===== src/rtl/mips_pkg.sv =====
// Shared encodings and instruction classifier for the multicycle MIPS control.
// Optional slt decode is enabled by defining SLT_INSN_EN.
package mips_pkg;

    typedef enum logic [2:0] {
        S_FETCH,
        S_DECODE,
        S_EXE,
        S_MEM,
        S_WB,
        S_FAULT
    } state_t;

    typedef enum logic [3:0] {
        I_ADDU, I_SUBU, I_SLT, I_ORI, I_LUI, I_LW,
        I_SW, I_BEQ, I_J, I_JAL, I_JR, I_ILL
    } insn_t;

    localparam logic [1:0] NPC_PC4 = 2'd0;
    localparam logic [1:0] NPC_BR  = 2'd1;
    localparam logic [1:0] NPC_J   = 2'd2;
    localparam logic [1:0] NPC_REG = 2'd3;

    localparam logic [1:0] RD_RT = 2'd0;
    localparam logic [1:0] RD_RD = 2'd1;
    localparam logic [1:0] RD_RA = 2'd2;

    localparam logic [1:0] WD_ALU = 2'd0;
    localparam logic [1:0] WD_MEM = 2'd1;
    localparam logic [1:0] WD_PC4 = 2'd2;

    localparam logic [1:0] EXT_ZERO = 2'd0;
    localparam logic [1:0] EXT_SIGN = 2'd1;
    localparam logic [1:0] EXT_LUI  = 2'd2;

    localparam logic [2:0] ALU_ADD = 3'd0;
    localparam logic [2:0] ALU_SUB = 3'd1;
    localparam logic [2:0] ALU_OR  = 3'd2;
    localparam logic [2:0] ALU_LUI = 3'd3;
    localparam logic [2:0] ALU_SLT = 3'd4;

    localparam logic [5:0] OP_RTYPE = 6'b000000;
    localparam logic [5:0] OP_ORI   = 6'b001101;
    localparam logic [5:0] OP_LUI   = 6'b001111;
    localparam logic [5:0] OP_LW    = 6'b100011;
    localparam logic [5:0] OP_SW    = 6'b101011;
    localparam logic [5:0] OP_BEQ   = 6'b000100;
    localparam logic [5:0] OP_J     = 6'b000010;
    localparam logic [5:0] OP_JAL   = 6'b000011;

    localparam logic [5:0] F_ADDU = 6'b100001;
    localparam logic [5:0] F_SUBU = 6'b100011;
    localparam logic [5:0] F_JR   = 6'b001000;
    localparam logic [5:0] F_SLT  = 6'b101010;

    function automatic insn_t decode_insn(input logic [5:0] op,
                                          input logic [5:0] func);
        insn_t i;
        i = I_ILL;
        case (op)
            OP_RTYPE: begin
                case (func)
                    F_ADDU: i = I_ADDU;
                    F_SUBU: i = I_SUBU;
                    F_JR:   i = I_JR;
`ifdef SLT_INSN_EN
                    F_SLT:  i = I_SLT;
`endif
                    default: i = I_ILL;
                endcase
            end
            OP_ORI:  i = I_ORI;
            OP_LUI:  i = I_LUI;
            OP_LW:   i = I_LW;
            OP_SW:   i = I_SW;
            OP_BEQ:  i = I_BEQ;
            OP_J:    i = I_J;
            OP_JAL:  i = I_JAL;
            default: i = I_ILL;
        endcase
        return i;
    endfunction

endpackage


===== src/rtl/mem_wait_timer.sv =====
// Counts consecutive un-acknowledged memory request cycles and flags
// the cycle on which the wait budget runs out.
module mem_wait_timer #(
    parameter int TIMEOUT = 15
) (
    input  logic clk,
    input  logic reset,
    input  logic active,
    input  logic ready,
    output logic expired
);

    localparam int W = $clog2(TIMEOUT + 2);

    logic [W-1:0] count;

    // Any cycle that is not a waiting request cycle restarts the budget.
    always_ff @(posedge clk) begin
        if (reset || !active || ready) begin
            count <= '0;
        end else if (count != W'(TIMEOUT)) begin
            count <= count + W'(1);
        end
    end

    assign expired = active && !ready && (count == W'(TIMEOUT));

endmodule


===== src/rtl/mips_mc_ctrl.sv =====
// Multicycle MIPS control FSM with memory timeout and retire counter.
// Define SLT_INSN_EN to decode slt; otherwise it is treated as illegal.
module mips_mc_ctrl
    import mips_pkg::*;
#(
    parameter int CNT_W       = 32,
    parameter int MEM_TIMEOUT = 15
) (
    input  logic             clk,
    input  logic             reset,
    input  logic [5:0]       op,
    input  logic [5:0]       func,
    input  logic             zero,
    input  logic             mem_ready,
    output logic             mem_req,
    output logic             ir_we,
    output logic             pc_we,
    output logic             grf_we,
    output logic             dm_we,
    output logic [1:0]       regdst,
    output logic [1:0]       wdsel,
    output logic [1:0]       npcsel,
    output logic [1:0]       extop,
    output logic             alusrc,
    output logic [2:0]       aluop,
    output logic             illegal,
    output logic             fault,
    output logic [CNT_W-1:0] retired
);

    state_t state;
    state_t next;
    insn_t  insn;
    logic   expired;

    assign insn    = decode_insn(op, func);
    assign mem_req = !reset && (state == S_FETCH || state == S_MEM);

    mem_wait_timer #(
        .TIMEOUT(MEM_TIMEOUT)
    ) u_timer (
        .clk    (clk),
        .reset  (reset),
        .active (mem_req),
        .ready  (mem_ready),
        .expired(expired)
    );

    always_ff @(posedge clk) begin
        if (reset) begin
            state   <= S_FETCH;
            retired <= '0;
            fault   <= 1'b0;
        end else begin
            state <= next;
            if (next == S_FETCH && state != S_FETCH) begin
                retired <= retired + CNT_W'(1);
            end
            if (next == S_FAULT) begin
                fault <= 1'b1;
            end
        end
    end

    always_comb begin
        next    = state;
        ir_we   = 1'b0;
        pc_we   = 1'b0;
        grf_we  = 1'b0;
        dm_we   = 1'b0;
        illegal = 1'b0;
        npcsel  = NPC_PC4;
        unique case (state)
            S_FETCH: begin
                if (mem_ready) begin
                    ir_we = 1'b1;
                    pc_we = 1'b1;
                    next  = S_DECODE;
                end else if (expired) begin
                    next = S_FAULT;
                end
            end
            S_DECODE: begin
                unique case (insn)
                    I_J: begin
                        pc_we  = 1'b1;
                        npcsel = NPC_J;
                        next   = S_FETCH;
                    end
                    I_JAL: begin
                        pc_we  = 1'b1;
                        grf_we = 1'b1;
                        npcsel = NPC_J;
                        next   = S_FETCH;
                    end
                    I_JR: begin
                        pc_we  = 1'b1;
                        npcsel = NPC_REG;
                        next   = S_FETCH;
                    end
                    I_ILL: begin
                        illegal = 1'b1;
                        next    = S_FETCH;
                    end
                    default: next = S_EXE;
                endcase
            end
            S_EXE: begin
                unique case (insn)
                    I_BEQ: begin
                        npcsel = NPC_BR;
                        pc_we  = zero;
                        next   = S_FETCH;
                    end
                    I_LW, I_SW: next = S_MEM;
                    default:    next = S_WB;
                endcase
            end
            S_MEM: begin
                dm_we = (insn == I_SW);
                if (mem_ready) begin
                    next = (insn == I_SW) ? S_FETCH : S_WB;
                end else if (expired) begin
                    next = S_FAULT;
                end
            end
            S_WB: begin
                grf_we = 1'b1;
                next   = S_FETCH;
            end
            S_FAULT: next = S_FAULT;
            default: next = S_FETCH;
        endcase
        // Nothing may write while reset is held.
        if (reset) begin
            ir_we   = 1'b0;
            pc_we   = 1'b0;
            grf_we  = 1'b0;
            dm_we   = 1'b0;
            illegal = 1'b0;
        end
    end

    always_comb begin
        regdst = RD_RT;
        wdsel  = WD_ALU;
        extop  = EXT_SIGN;
        alusrc = 1'b0;
        aluop  = ALU_ADD;
        unique case (insn)
            I_ADDU: regdst = RD_RD;
            I_SUBU: begin
                regdst = RD_RD;
                aluop  = ALU_SUB;
            end
            I_SLT: begin
                regdst = RD_RD;
                aluop  = ALU_SLT;
            end
            I_ORI: begin
                extop  = EXT_ZERO;
                alusrc = 1'b1;
                aluop  = ALU_OR;
            end
            I_LUI: begin
                extop  = EXT_LUI;
                alusrc = 1'b1;
                aluop  = ALU_LUI;
            end
            I_LW: begin
                wdsel  = WD_MEM;
                alusrc = 1'b1;
            end
            I_SW:  alusrc = 1'b1;
            I_BEQ: aluop  = ALU_SUB;
            I_JAL: begin
                regdst = RD_RA;
                wdsel  = WD_PC4;
            end
            default: ;
        endcase
    end

endmodule


===== config.mk =====
export PLATFORM = asap7
export DESIGN_NAME = mips_mc_ctrl
export DESIGN_NICKNAME = d
export VERILOG_FILES = /design/src/rtl/mips_pkg.sv /design/src/rtl/mem_wait_timer.sv /design/src/rtl/mips_mc_ctrl.sv
export SDC_FILE = /design/constraint.sdc
export NUM_CORES = 1
export LEC_CHECK = 0
export ABC_AREA = 0
export BUFFER_PORTS_ARGS = -buffer_cell BUFx2_ASAP7_75t_R
export CORE_ASPECT_RATIO = 0.5
export CORE_MARGIN = 2
export CORE_UTILIZATION = 60
export CORNER = TC
export DETAILED_ROUTE_END_ITERATION = 8
export GPL_TIMING_DRIVEN = 1
export PLACE_DENSITY = 0.86
export SYNTH_ARGS = -nofsm -noshare
export SYNTH_HDL_FRONTEND = slang
export SYNTH_SLANG_ARGS = --single-unit

===== constraint.sdc =====
# times in ps, capacitances in fF
create_clock -name clk -period 860 [get_ports clk]
set_input_delay 258 -clock clk [delete_from_list [all_inputs] [get_ports clk]]
set_output_delay 258 -clock clk [all_outputs]
set_load 0.5 [all_outputs]

==> results_tabular.tex, run 1 <==
\begin{tabular}{lr}
\hline
Metric & Value \\
\hline
\multicolumn{2}{l}{\textbf{Detailed routing}} \\
Sum of M4 wire segment lengths after detailed routing & 93 um \\
WL M2 & 283 um \\
Wire per inst & 1.918 um \\
Routed vias & 3070 \\
Iteration count of the initial detailed-routing pass & 3 \\
Vias/cell & approximately 7.2 \\
Iteration-0 DRC count of the detailed router & approximately 120 \\
M3 Wirelength & around 410 um \\
Post-detailed-routing wire length & approximately 820 um \\
Highest routed layer & M5 \\
DRC violation count after routing & 0 \\
Number of nets still failing antenna checks after routing & 0 \\
\multicolumn{2}{l}{\textbf{Power}} \\
Power density relative to cell area & about 2300 nW/um\^{}2 \\
Combinational fraction of design power & 12.0\% \\
Leakage power total & roughly 41 nW \\
P\_sw & 0.02701 mW \\
Int Pwr & 0.07459 mW \\
Clk pwr share & between 30\% and 40\% \\
Peak supply drop & 1333 uV \\
Sw Ratio & a little over a quarter \\
Share of power burned in registers & 56.3\% \\
\multicolumn{2}{l}{\textbf{Min path}} \\
Path type of the worst min-delay path & flip-flop to flip-flop \\
\multicolumn{2}{l}{\textbf{Die}} \\
Area of the core & 60.94 um\^{}2 \\
Die span in x & 15.36 um \\
Die span in y & 9.682 um \\
Number of primary I/O pins & 67 \\
Die Outline Area & 148.7 um\^{}2 \\
Placement Rows & 20 \\
Initial standard-cell utilization of the core & 63.56\% \\
\multicolumn{2}{l}{\textbf{Synthesis}} \\
Distinct cell type count of the synthesized netlist & 38 \\
Portion of the post-synthesis area used by sequential elements & $\sim$30\% \\
Most common flop cell mapped by yosys & DFFHQNx1\_ASAP7\_75t\_R \\
Area share of xor/xnor cells in the synthesized design & 2.522\% \\
Per-instance average area after synthesis & 0.1174 um\^{}2 \\
Combined area of all synthesized cells & 38.74 um\^{}2 \\
Basic-gate share of the synthesized area counting and, or, nand and nor cells & a little under two fifths \\
Number of warnings issued by yosys & 1 \\
Post-synthesis async set-or-reset flop share & 0\% \\
Post-synthesis adder-cell area fraction & 0\% \\
Area fraction in compound gates after synthesis & 17.50\% \\
Largest family of logic cells by synthesized area & simple AND/OR/NAND/NOR gates \\
Number of synthesized register bits & 41 \\
Gate count after technology mapping & 330 \\
Net count of the mapped netlist & 346 \\
\multicolumn{2}{l}{\textbf{Clocking}} \\
Number of gates given a new drive strength after cts & 0 \\
Number of setup buffers added after CTS & 0 \\
CTS Buffer Depth & 2 \\
H-tree depth & 2 \\
Number of buffers inserted during clock tree synthesis & 5 \\
Hold buffer count at CTS & 0 \\
Clock slew at the register clock pins of the worst setup and hold paths & between 20 and 25 ps \\
Latest clock arrival within the worst-skew pair & 58 ps \\
Clock tree from TritonCTS & built \\
Count of clock tree sinks & 41 \\
Buffer cell driving the clock tree root & BUFx4\_ASAP7\_75t\_R \\
\multicolumn{2}{l}{\textbf{Worst setup path}} \\
Critical path, cell by cell & BUFx2, AND3x1, NOR2x1, OA33x2, AO221x1, AND4x1, AO32x1, AO21x1, BUFx2 \\
Cell occurring most often along the worst timing path & BUFx2\_ASAP7\_75t\_R \\
Maximum single-stage delay on the critical path & 51 ps \\
Critical-path top delay cell & OA33x2\_ASAP7\_75t\_R \\
CP max FO & 9 \\
Launching element type of the critical path & primary input \\
Data arrival time at the worst-slack endpoint & between 500 and 600 ps \\
Delay-heaviest family, CP & compound AO/OA/AOI/OAI gates \\
Worst Path Class, Setup & primary input to output pin \\
Bufs and invs on worst path & 2 \\
Worst Setup End Kind & output pin \\
Required time of the critical path & roughly 600 ps \\
\multicolumn{2}{l}{\textbf{GRT}} \\
Total routing resource utilization after global routing & 6.729\% \\
Vias in the first global route & 2923 \\
Maximum number of pins on one net before global-route repair & 20 \\
Total gr overflow & 0 \\
Global-route wire length before repair & 1318 um \\
\multicolumn{2}{l}{\textbf{STA}} \\
Measured slew at the worst slew-check pin & approximately 130 ps \\
Setup skew after layout & 4.312 ps \\
Max-Slew Margin vs Limit & 58.34\% \\
Final worst path period share & 90.68\% \\
Final setup TNS & 0 ps \\
Clock period minus final worst setup slack & just under 800 ps \\
Number of hold-slack violations in the final timing report & 0 \\
Count of final max-slew check failures & 0 \\
RSZ-0062 raised after global routing & false \\
Final setup violation count & 0 \\
FMAX & approximately 1300 MHz \\
\multicolumn{2}{l}{\textbf{Job}} \\
Max Cap Viol & 0 \\
\multicolumn{2}{l}{\textbf{Placement}} \\
Number of I/O port buffers & 65 \\
Final Wtd Congestion & 0.5380 \\
Post-DP HPWL & approximately 650 um \\
\multicolumn{2}{l}{\textbf{Final layout}} \\
Layout area overhead & 12.19\% \\
Layout Nets & approximately 400 \\
Final antenna diode count & 0 \\
Share of post-route cells with drive strength above 1 & a little under a third \\
Post-route core utilization & roughly 70\% \\
\multicolumn{2}{l}{\textbf{Run status}} \\
Outcome & finished, final reports clean \\
\hline
\end{tabular}
==> worst register-to-register path, stage by stage, from the launching register on <==
cell                  delay [ps]
DFFHQNx1_ASAP7_75t_R          93
XNOR2x1_ASAP7_75t_R           36
AND4x1_ASAP7_75t_R            60
AO32x1_ASAP7_75t_R            36
AOI211x1_ASAP7_75t_R          54
AND3x4_ASAP7_75t_R            65
NAND3x2_ASAP7_75t_R           34
AND3x2_ASAP7_75t_R            31
==> cell usage after synthesis (all sizes together), types with 5 or more instances <==
master | n | area share [%]
OR2 | 6 | 1.4
NAND2 | 18 | 4.4
OA211 | 5 | 1.5
XNOR2 | 5 | 2.1
OR3 | 12 | 2.7
AND3 | 36 | 8.8
OR4 | 9 | 2.4
AND4 | 11 | 2.9
INV | 58 | 6.6
AOI211 | 5 | 2.3
AO21 | 25 | 5.6
AND2 | 13 | 2.9
OA21 | 10 | 2.6
BUF | 18 | 5.2
DFFHQN | 41 | 31
AOI21 | 5 | 1.5
OR5 | 6 | 1.8
NOR3 | 5 | 2.1
NOR2 | 22 | 5.0
==> power by group through the flow <==
| stage | combinational [mW] | clock [mW] | sequential [mW] |
|---|---|---|---|
| finish | 0.0122 | 0.0322 | 0.0572 |
| global route | 0.0128 | 0.0342 | 0.0572 |
| CTS | 0.0122 | 0.0325 | 0.0572 |
| detailed placement | 0.0122 | 0 | 0.0596 |
| global placement | 0.0119 | 0 | 0.0596 |
| floorplan | 0.0106 | 0 | 0.0593 |
==> final cells by class <==
cell class              instances  area, um^2
clock inverters                 2      0.1750
well taps                      40       1.166
clock buffers                   6      0.5832
flip-flops and latches         41       11.96
multi-input cells             212       22.16
tie cells                       1     0.04374
repair buffers                 66       4.826
fillers                       355       17.48
inverters                      58       2.552
==> layout by cell type, fill, tap and decap left out, types with 5 or more instances in the layout <==
master / instances
OR5x1_ASAP7_75t_R: 6
OR2x2_ASAP7_75t_R: 6
NOR3x1_ASAP7_75t_R: 5
NAND2x1_ASAP7_75t_R: 16
INVx1_ASAP7_75t_R: 57
OR4x1_ASAP7_75t_R: 9
OA211x2_ASAP7_75t_R: 5
NOR2x1_ASAP7_75t_R: 22
BUFx2_ASAP7_75t_R: 66
AOI211x1_ASAP7_75t_R: 5
AOI21x1_ASAP7_75t_R: 5
AND3x1_ASAP7_75t_R: 32
OA21x2_ASAP7_75t_R: 10
AND2x2_ASAP7_75t_R: 13
DFFHQNx1_ASAP7_75t_R: 41
BUFx4_ASAP7_75t_R: 5
AO21x1_ASAP7_75t_R: 25
OR3x1_ASAP7_75t_R: 12
AND4x1_ASAP7_75t_R: 11
==> stage by stage <==
step           setup WS (ps)  instance area, um^2  hold WS, ps  cells  power [mW]
5_1_grt                73.94                43.46        64.45    426      0.1043
6_report               80.11                43.46        62.27    426      0.1016
4_1_cts                81.45                43.46        62.57    426      0.1019
3_5_place_dp           82.23                42.70        62.74    418     0.07180
2_1_floorplan          121.3                38.74        58.16    330     0.06995
3_3_place_gp           86.34                42.70        59.35    418     0.07153
==> path summary, 6_finish.rpt <==
| kind | end | slack (ps) | start | cells past startpoint |
|---|---|---|---|---|
| setup / recovery | pc_we | 80 | op[0] | 9 |
| hold / removal | retired[15]$_SDFFE_PP0P_ | 62 | retired[15]$_SDFFE_PP0P_ | 1 |
| setup reg to reg | retired[19]$_SDFFE_PP0P_ | 441 | state[1]$_SDFF_PP0_ | 7 |
| hold reg to reg | retired[15]$_SDFFE_PP0P_ | 62 | retired[15]$_SDFFE_PP0P_ | 1 |
==> cell families (layout without fill, tap and decap cells) <==
group                  after synthesis  in the layout
other                                1              1
AND/OR/NAND/NOR                    145            145
XOR/XNOR                             6              6
buffers and inverters               76            132
flip-flops                          41             41
AO/OA/AOI/OAI                       61             61
==> layer usage <==
layer / vias up / global-route usage (%)
M6: 0 / 0
M3: 190 / 14.06
M5: 0 / 1.681
M7: - / 0
M1: 1231 / -
M4: 47 / 3.023
M2: 1602 / 13.80
==> state kept, by name (all words and copies together), names as in the netlist <==
name and count:
retired 32, u_timer.count 5, state 3, fault 1
Note: power is estimated with default switching activity, not from simulation.
==> inputs of run 2 (changes only) <==
==> constraint.sdc (replaced) <==
# times in ps, capacitances in fF
create_clock -name clk -period 950 [get_ports clk]
set_input_delay 285 -clock clk [delete_from_list [all_inputs] [get_ports clk]]
set_output_delay 285 -clock clk [all_outputs]
set_load 0.5 [all_outputs]
==> run 2 against run 1 <==
Via count up 0.20%. Count of clock-buffer cells in the layout unchanged. Largest cell class unchanged. Clock skew down 0.58 ps. Combinational power shrank 9.8%. Die area unchanged. Highest routed layer unchanged. Largest power group unchanged. Worst setup slack gained 33 ps.
==> results_tabular.tex, run 2 (synthesis results as in run 1) <==
\begin{tabular}{lr}
\hline
Metric & Value \\
\hline
\multicolumn{2}{l}{\textbf{Run status}} \\
Outcome & finished, final reports clean \\
\multicolumn{2}{l}{\textbf{Worst setup path}} \\
Bufs and invs on worst path & 2 \\
Launching element type of the critical path & primary input \\
Worst Setup End Kind & output pin \\
Source of the worst register-to-register timing path & state[1]\$\_SDFF\_PP0\_ \\
Total number of cells along the worst setup path & 9 \\
Path depth of the worst reg2reg path & 7 \\
Worst Path Class, Setup & primary input to output pin \\
Delay-heaviest family, CP & compound AO/OA/AOI/OAI gates \\
Critical path, cell by cell & BUFx2, AND3x1, NOR2x1, OA33x2, AO221x1, AND4x1, AO32x1, AO21x1, BUFx2 \\
Cell occurring most often along the worst timing path & BUFx2\_ASAP7\_75t\_R \\
CP max FO & 9 \\
Worst R2R End & retired[9]\$\_SDFFE\_PP0P\_ \\
Critical-path top delay cell & OA33x2\_ASAP7\_75t\_R \\
Maximum single-stage delay on the critical path & 51 ps \\
Reg2reg setup slack & 527 ps \\
Data arrival time at the worst-slack endpoint & 552 ps \\
Required time of the critical path & 665 ps \\
\multicolumn{2}{l}{\textbf{GRT}} \\
Global-route wire length before repair & between 1000 and 1500 um \\
Most crowded layer after global routing & M2 \\
M3 Track Usage GR & 13.72\% \\
GR Util M2 & around 14\% \\
Routing usage on M4 & 2.782\% \\
Maximum number of pins on one net before global-route repair & 27 \\
Vias in the first global route & about 2800 \\
Total gr overflow & 0 \\
Total routing resource utilization after global routing & approximately 6.7\% \\
\multicolumn{2}{l}{\textbf{Power}} \\
Peak supply drop & 1335 uV \\
Leakage power total & about 41 nW \\
Share of power burned in registers & 56.3\% \\
P\_sw & 0.02437 mW \\
PnR Total Power & 0.09194 mW \\
Clk pwr share & 31.7\% \\
Sw Ratio & 26.50\% \\
Combinational fraction of design power & 12.0\% \\
Int Pwr & 0.06753 mW \\
Power density relative to cell area & around 2100 nW/um\^{}2 \\
\multicolumn{2}{l}{\textbf{Clocking}} \\
Count of clock tree sinks & 41 \\
CTS Buffer Depth & 2 \\
Latest clock arrival within the worst-skew pair & $\sim$57 ps \\
Number of gates given a new drive strength after cts & 0 \\
Clock slew at the register clock pins of the worst setup and hold paths & around 24 ps \\
Buffer cell driving the clock tree root & BUFx4\_ASAP7\_75t\_R \\
Clock tree from TritonCTS & built \\
Hold buffer count at CTS & 0 \\
Number of buffers inserted during clock tree synthesis & 5 \\
Number of setup buffers added after CTS & 0 \\
H-tree depth & 2 \\
\multicolumn{2}{l}{\textbf{Final layout}} \\
Finished Layout Cells & about 430 \\
Finished Cell Area & 43.46 um\^{}2 \\
Layout Nets & approximately 400 \\
Final antenna diode count & 0 \\
Number of flip-flops in the largest register & 32 \\
Fill cell instance count of the final layout & 344 \\
Leading cell type in the layout, fill and taps excluded & BUFx2\_ASAP7\_75t\_R \\
Layout area overhead & 12.19\% \\
Register Area & approximately 12 um\^{}2 \\
Area occupied by multi-input gates & $\sim$22 um\^{}2 \\
Largest regs & retired (32), u\_timer.count (5), state (3) \\
Share of post-route cells with drive strength above 1 & 31.87\% \\
Register bank with the most flops & retired \\
Most frequent cells in the layout & BUFx2\_ASAP7\_75t\_R, INVx1\_ASAP7\_75t\_R, DFFHQNx1\_ASAP7\_75t\_R, AND3x1\_ASAP7\_75t\_R, AO21x1\_ASAP7\_75t\_R \\
\multicolumn{2}{l}{\textbf{Job}} \\
Max Cap Viol & 0 \\
\multicolumn{2}{l}{\textbf{STA}} \\
Final setup violation count & 0 \\
RSZ-0062 raised after global routing & false \\
Number of hold-slack violations in the final timing report & 0 \\
Clock period minus final worst setup slack & 836.6 ps \\
Count of final max-slew check failures & 0 \\
Setup skew after layout & around 3.7 ps \\
Final worst path period share & 88.07\% \\
FMAX & roughly 1200 MHz \\
Worst-case hold slack & 60.79 ps \\
Final setup TNS & 0 ps \\
Max-Slew Margin vs Limit & between 60\% and 70\% \\
Measured slew at the worst slew-check pin & $\sim$110 ps \\
\multicolumn{2}{l}{\textbf{Die}} \\
Area of the core & 60.94 um\^{}2 \\
Die Outline Area & 148.7 um\^{}2 \\
Number of primary I/O pins & 67 \\
Die span in x & 15.36 um \\
Initial standard-cell utilization of the core & 63.56\% \\
Placement Rows & 20 \\
Die span in y & 9.682 um \\
\multicolumn{2}{l}{\textbf{Detailed routing}} \\
Post-detailed-routing wire length & 805 um \\
Routed vias & 3076 \\
Vias/cell & 7.221 \\
Number of nets still failing antenna checks after routing & 0 \\
DRC violation count after routing & 0 \\
Iteration-0 DRC count of the detailed router & 75 \\
Wire per inst & 1.890 um \\
Iteration count of the initial detailed-routing pass & 4 \\
\multicolumn{2}{l}{\textbf{Placement}} \\
Final Wtd Congestion & 0.5339 \\
Total cell area at the placement stage & 42.70 um\^{}2 \\
Post-DP HPWL & 639.9 um \\
Number of I/O port buffers & 65 \\
Number of placed instances with taps included & about 420 \\
\multicolumn{2}{l}{\textbf{Min path}} \\
Path type of the worst min-delay path & flip-flop to flip-flop \\
Hold path start & retired[24]\$\_SDFFE\_PP0P\_ \\
Endpoint of the worst hold-timing path & retired[24]\$\_SDFFE\_PP0P\_ \\
Hold-critical path depth & 1 \\
\hline
\end{tabular}
==> run 2: cell counts in the layout (fill, tap and decap cells not counted) <==
Identical to the previous run, type by type.
==> run 2: worst max path at each step <==
| stage | to | startpoint | slack [ps] |
|---|---|---|---|
| after floorplan | pc_we | op[3] | 157 |
| after global placement | pc_we | op[0] | 123 |
| after detailed placement | pc_we | op[0] | 114 |
| after CTS | pc_we | op[0] | 114 |
| after global routing | pc_we | op[0] | 106 |
| final | pc_we | op[0] | 113 |
==> run 2: per-stage QoR <==
step	utilization (%)	setup slack (ps)
floorplan	-	157.3
global placement	70.07	123.0
detailed placement	70.07	114.5
CTS	71.32	114.0
global route	71.32	105.8
finish	71.32	113.4
==> run 2: area by class of cell <==
| class | count | area share, % |
|---|---|---|
| clock inverter | 2 | 0.4025 |
| inverter | 58 | 5.871 |
| multi-input combinational | 212 | 50.99 |
| clock buffer | 6 | 1.342 |
| sequential | 41 | 27.51 |
| tap | 40 | 2.684 |
| tie | 1 | 0.1006 |
| timing repair buffer | 66 | 11.10 |
==> run 2: power by group through the flow <==
stage / clock, mW / sequential, mW / combinational, mW
3_5_place_dp: 0 / 0.0540 / 0.0110
2_1_floorplan: 0 / 0.0537 / 0.00964
3_3_place_gp: 0 / 0.0540 / 0.0108
6_report: 0.0291 / 0.0518 / 0.0110
5_1_grt: 0.0310 / 0.0518 / 0.0116
4_1_cts: 0.0293 / 0.0518 / 0.0110
==> run 2: metal layers <==
layer,vias up,wire length [um]
M3,159,403
M6,0,0
M2,1645,296
M4,42,77
M7,-,0
M1,1230,-
M5,0,28
==> inputs of run 3 (changes only) <==
--- a/config.mk
+++ b/config.mk
@@ -6,7 +6,7 @@
 export NUM_CORES = 1
 export LEC_CHECK = 0
 export ABC_AREA = 0
-export BUFFER_PORTS_ARGS = -buffer_cell BUFx2_ASAP7_75t_R
+export BUFFER_PORTS_ARGS = -buffer_cell BUFx4_ASAP7_75t_R
 export CORE_ASPECT_RATIO = 0.5
 export CORE_MARGIN = 2
 export CORE_UTILIZATION = 60
==> run 3 against run 2 <==
Utilization is 3.1 points higher. Critical endpoint unchanged. Wire length down 0.75%. Highest routed layer unchanged. Hold slack better by 0.30 ps. Largest power group unchanged. Final cell count is the same. Largest cell class unchanged. Combinational power increased by 9%. Worst setup slack gained 0.53 ps. Die area stayed put.
==> results_tabular.tex, run 3 (synthesis results as in run 1) <==
\begin{tabular}{lr}
\hline
Metric & Value \\
\hline
\multicolumn{2}{l}{\textbf{Clocking}} \\
Count of clock tree sinks & 41 \\
Number of setup buffers added after CTS & 0 \\
Number of buffers inserted during clock tree synthesis & 5 \\
Clock tree from TritonCTS & built \\
Clock slew at the register clock pins of the worst setup and hold paths & $\sim$23 ps \\
Latest clock arrival within the worst-skew pair & roughly 56 ps \\
Buffer cell driving the clock tree root & BUFx4\_ASAP7\_75t\_R \\
H-tree depth & 2 \\
Number of gates given a new drive strength after cts & 0 \\
CTS Buffer Depth & 2 \\
Hold buffer count at CTS & 0 \\
\multicolumn{2}{l}{\textbf{Final layout}} \\
Most frequent cells in the layout & BUFx4\_ASAP7\_75t\_R, INVx1\_ASAP7\_75t\_R, DFFHQNx1\_ASAP7\_75t\_R, AND3x1\_ASAP7\_75t\_R, AO21x1\_ASAP7\_75t\_R \\
Register bank with the most flops & retired \\
Layout area overhead & 17.12\% \\
Leading cell type in the layout, fill and taps excluded & BUFx4\_ASAP7\_75t\_R \\
Share of post-route cells with drive strength above 1 & 31.87\% \\
Number of flip-flops in the largest register & 32 \\
Fill cell instance count of the final layout & roughly 320 \\
Largest regs & retired (32), u\_timer.count (5), state (3) \\
Final antenna diode count & 0 \\
Finished Cell Area & 45.37 um\^{}2 \\
Layout Nets & around 400 \\
\multicolumn{2}{l}{\textbf{Min path}} \\
Path type of the worst min-delay path & flip-flop to flip-flop \\
Endpoint of the worst hold-timing path & retired[24]\$\_SDFFE\_PP0P\_ \\
Hold-critical path depth & 1 \\
Hold path start & retired[24]\$\_SDFFE\_PP0P\_ \\
\multicolumn{2}{l}{\textbf{Detailed routing}} \\
Iteration count of the initial detailed-routing pass & 4 \\
Number of nets still failing antenna checks after routing & 0 \\
Iteration-0 DRC count of the detailed router & 94 \\
Wire per inst & 1.876 um \\
DRC violation count after routing & 0 \\
Post-detailed-routing wire length & 799 um \\
Routed vias & $\sim$3000 \\
Vias/cell & approximately 7 \\
\multicolumn{2}{l}{\textbf{Die}} \\
Die Outline Area & 148.7 um\^{}2 \\
Number of primary I/O pins & 67 \\
Area of the core & 60.94 um\^{}2 \\
Die span in y & 9.682 um \\
Initial standard-cell utilization of the core & between 60\% and 70\% \\
Placement Rows & 20 \\
Die span in x & 15.36 um \\
\multicolumn{2}{l}{\textbf{Placement}} \\
Total cell area at the placement stage & 44.60 um\^{}2 \\
Pre-CTS setup slack & approximately 120 ps \\
Final Wtd Congestion & 0.5354 \\
Number of I/O port buffers & between 60 and 70 \\
Post-DP HPWL & 636.4 um \\
\multicolumn{2}{l}{\textbf{STA}} \\
Count of final max-slew check failures & 0 \\
Setup skew after layout & 3.563 ps \\
Final setup violation count & 0 \\
Measured slew at the worst slew-check pin & 108.2 ps \\
Clock period minus final worst setup slack & approximately 840 ps \\
Final setup TNS & 0 ps \\
Worst Setup Slack, final & 113.9 ps \\
RSZ-0062 raised after global routing & false \\
FMAX & 1196 MHz \\
Number of hold-slack violations in the final timing report & 0 \\
Worst-case hold slack & 61.09 ps \\
Max-Slew Margin vs Limit & between 60\% and 70\% \\
Final worst path period share & 88.01\% \\
\multicolumn{2}{l}{\textbf{Worst setup path}} \\
Source of the worst register-to-register timing path & state[0]\$\_SDFF\_PP0\_ \\
Reg2reg setup slack & 526 ps \\
CP max FO & 9 \\
Launching element type of the critical path & primary input \\
Path depth of the worst reg2reg path & 7 \\
Required time of the critical path & 665 ps \\
Worst Setup End Kind & output pin \\
Worst Path Class, Setup & primary input to output pin \\
Data arrival time at the worst-slack endpoint & 551 ps \\
Worst R2R End & retired[19]\$\_SDFFE\_PP0P\_ \\
\multicolumn{2}{l}{\textbf{Run status}} \\
Outcome & finished, final reports clean \\
\multicolumn{2}{l}{\textbf{GRT}} \\
Maximum number of pins on one net before global-route repair & 27 \\
Total gr overflow & 0 \\
Total routing resource utilization after global routing & about 6.5\% \\
Global-route wire length before repair & about 1300 um \\
Vias in the first global route & $\sim$2800 \\
\multicolumn{2}{l}{\textbf{Power}} \\
PnR Total Power & 0.09294 mW \\
Peak supply drop & $\sim$1200 uV \\
Power density relative to cell area & 2048 nW/um\^{}2 \\
Leakage power total & 46.21 nW \\
\multicolumn{2}{l}{\textbf{Job}} \\
Max Cap Viol & 0 \\
\hline
\end{tabular}
[run 3: changes by cell type in the layout (fill, tap and decap cells not counted)]
cell | previous run | this run
BUFx4_ASAP7_75t_R | 5 | 70
INVx5_ASAP7_75t_R | 1 | 0
BUFx2_ASAP7_75t_R | 66 | 1
BUFx4f_ASAP7_75t_R | 0 | 1
[run 3: area by class of cell]
| cell class | count | area (um^2) | area share (%) |
|---|---|---|---|
| Clock inverter | 1 | 0.07290 | 0.1607 |
| Tie cell | 1 | 0.04374 | 0.09640 |
| Clock buffer | 7 | 0.6998 | 1.542 |
| Timing Repair Buffer | 66 | 6.721 | 14.81 |
| Multi-Input combinational cell | 212 | 22.16 | 48.84 |
| Sequential cell | 41 | 11.96 | 26.35 |
| Inverter | 58 | 2.552 | 5.623 |
| Tap cell | 40 | 1.166 | 2.571 |
[run 3: worst max-delay path by stage]
stage          startpoint     to  slack [ps]  depth (start not counted)
2_1_floorplan       op[3]  pc_we         157                          8
3_3_place_gp        op[0]  pc_we         120                          9
3_5_place_dp        op[0]  pc_we         115                          9
4_1_cts             op[0]  pc_we         115                          9
5_1_grt             op[0]  pc_we         108                          9
6_report            op[0]  pc_we         114                          9
[run 3: routing by layer]
| layer | GRT usage (%) | up-vias | wire (um) |
|---|---|---|---|
| M5 | 1.652 | 0 | 33 |
| M4 | 1.953 | 45 | 79 |
| M1 | - | 1230 | - |
| M7 | 0 | - | 0 |
| M6 | 0 | 0 | 0 |
| M2 | 14.31 | 1591 | 302 |
| M3 | 13.38 | 191 | 384 |
[run 3: metrics by stage]
step / utilization, % / instances
2_1_floorplan: - / 330
3_3_place_gp: 73.18 / 418
3_5_place_dp: 73.18 / 418
4_1_cts: 74.45 / 426
5_1_grt: 74.45 / 426
6_report: 74.45 / 426
[run 3: critical path, cell delays in order]
cell	delay [ps]
BUFx4_ASAP7_75t_R	28
AND3x1_ASAP7_75t_R	30
NOR2x1_ASAP7_75t_R	11
OA33x2_ASAP7_75t_R	50
AO221x1_ASAP7_75t_R	41
AND4x1_ASAP7_75t_R	27
AO32x1_ASAP7_75t_R	32
AO21x1_ASAP7_75t_R	20
BUFx4_ASAP7_75t_R	25
[run 3: power by group]
part	internal (mW)	leakage (nW)	switching, mW	total, mW
combinational	0.00569	36.4	0.00632	0.0120
sequential	0.0512	8.98	0.000617	0.0518
clock	0.0129	0.878	0.0162	0.0291
total	0.0698	46.2	0.0231	0.0929
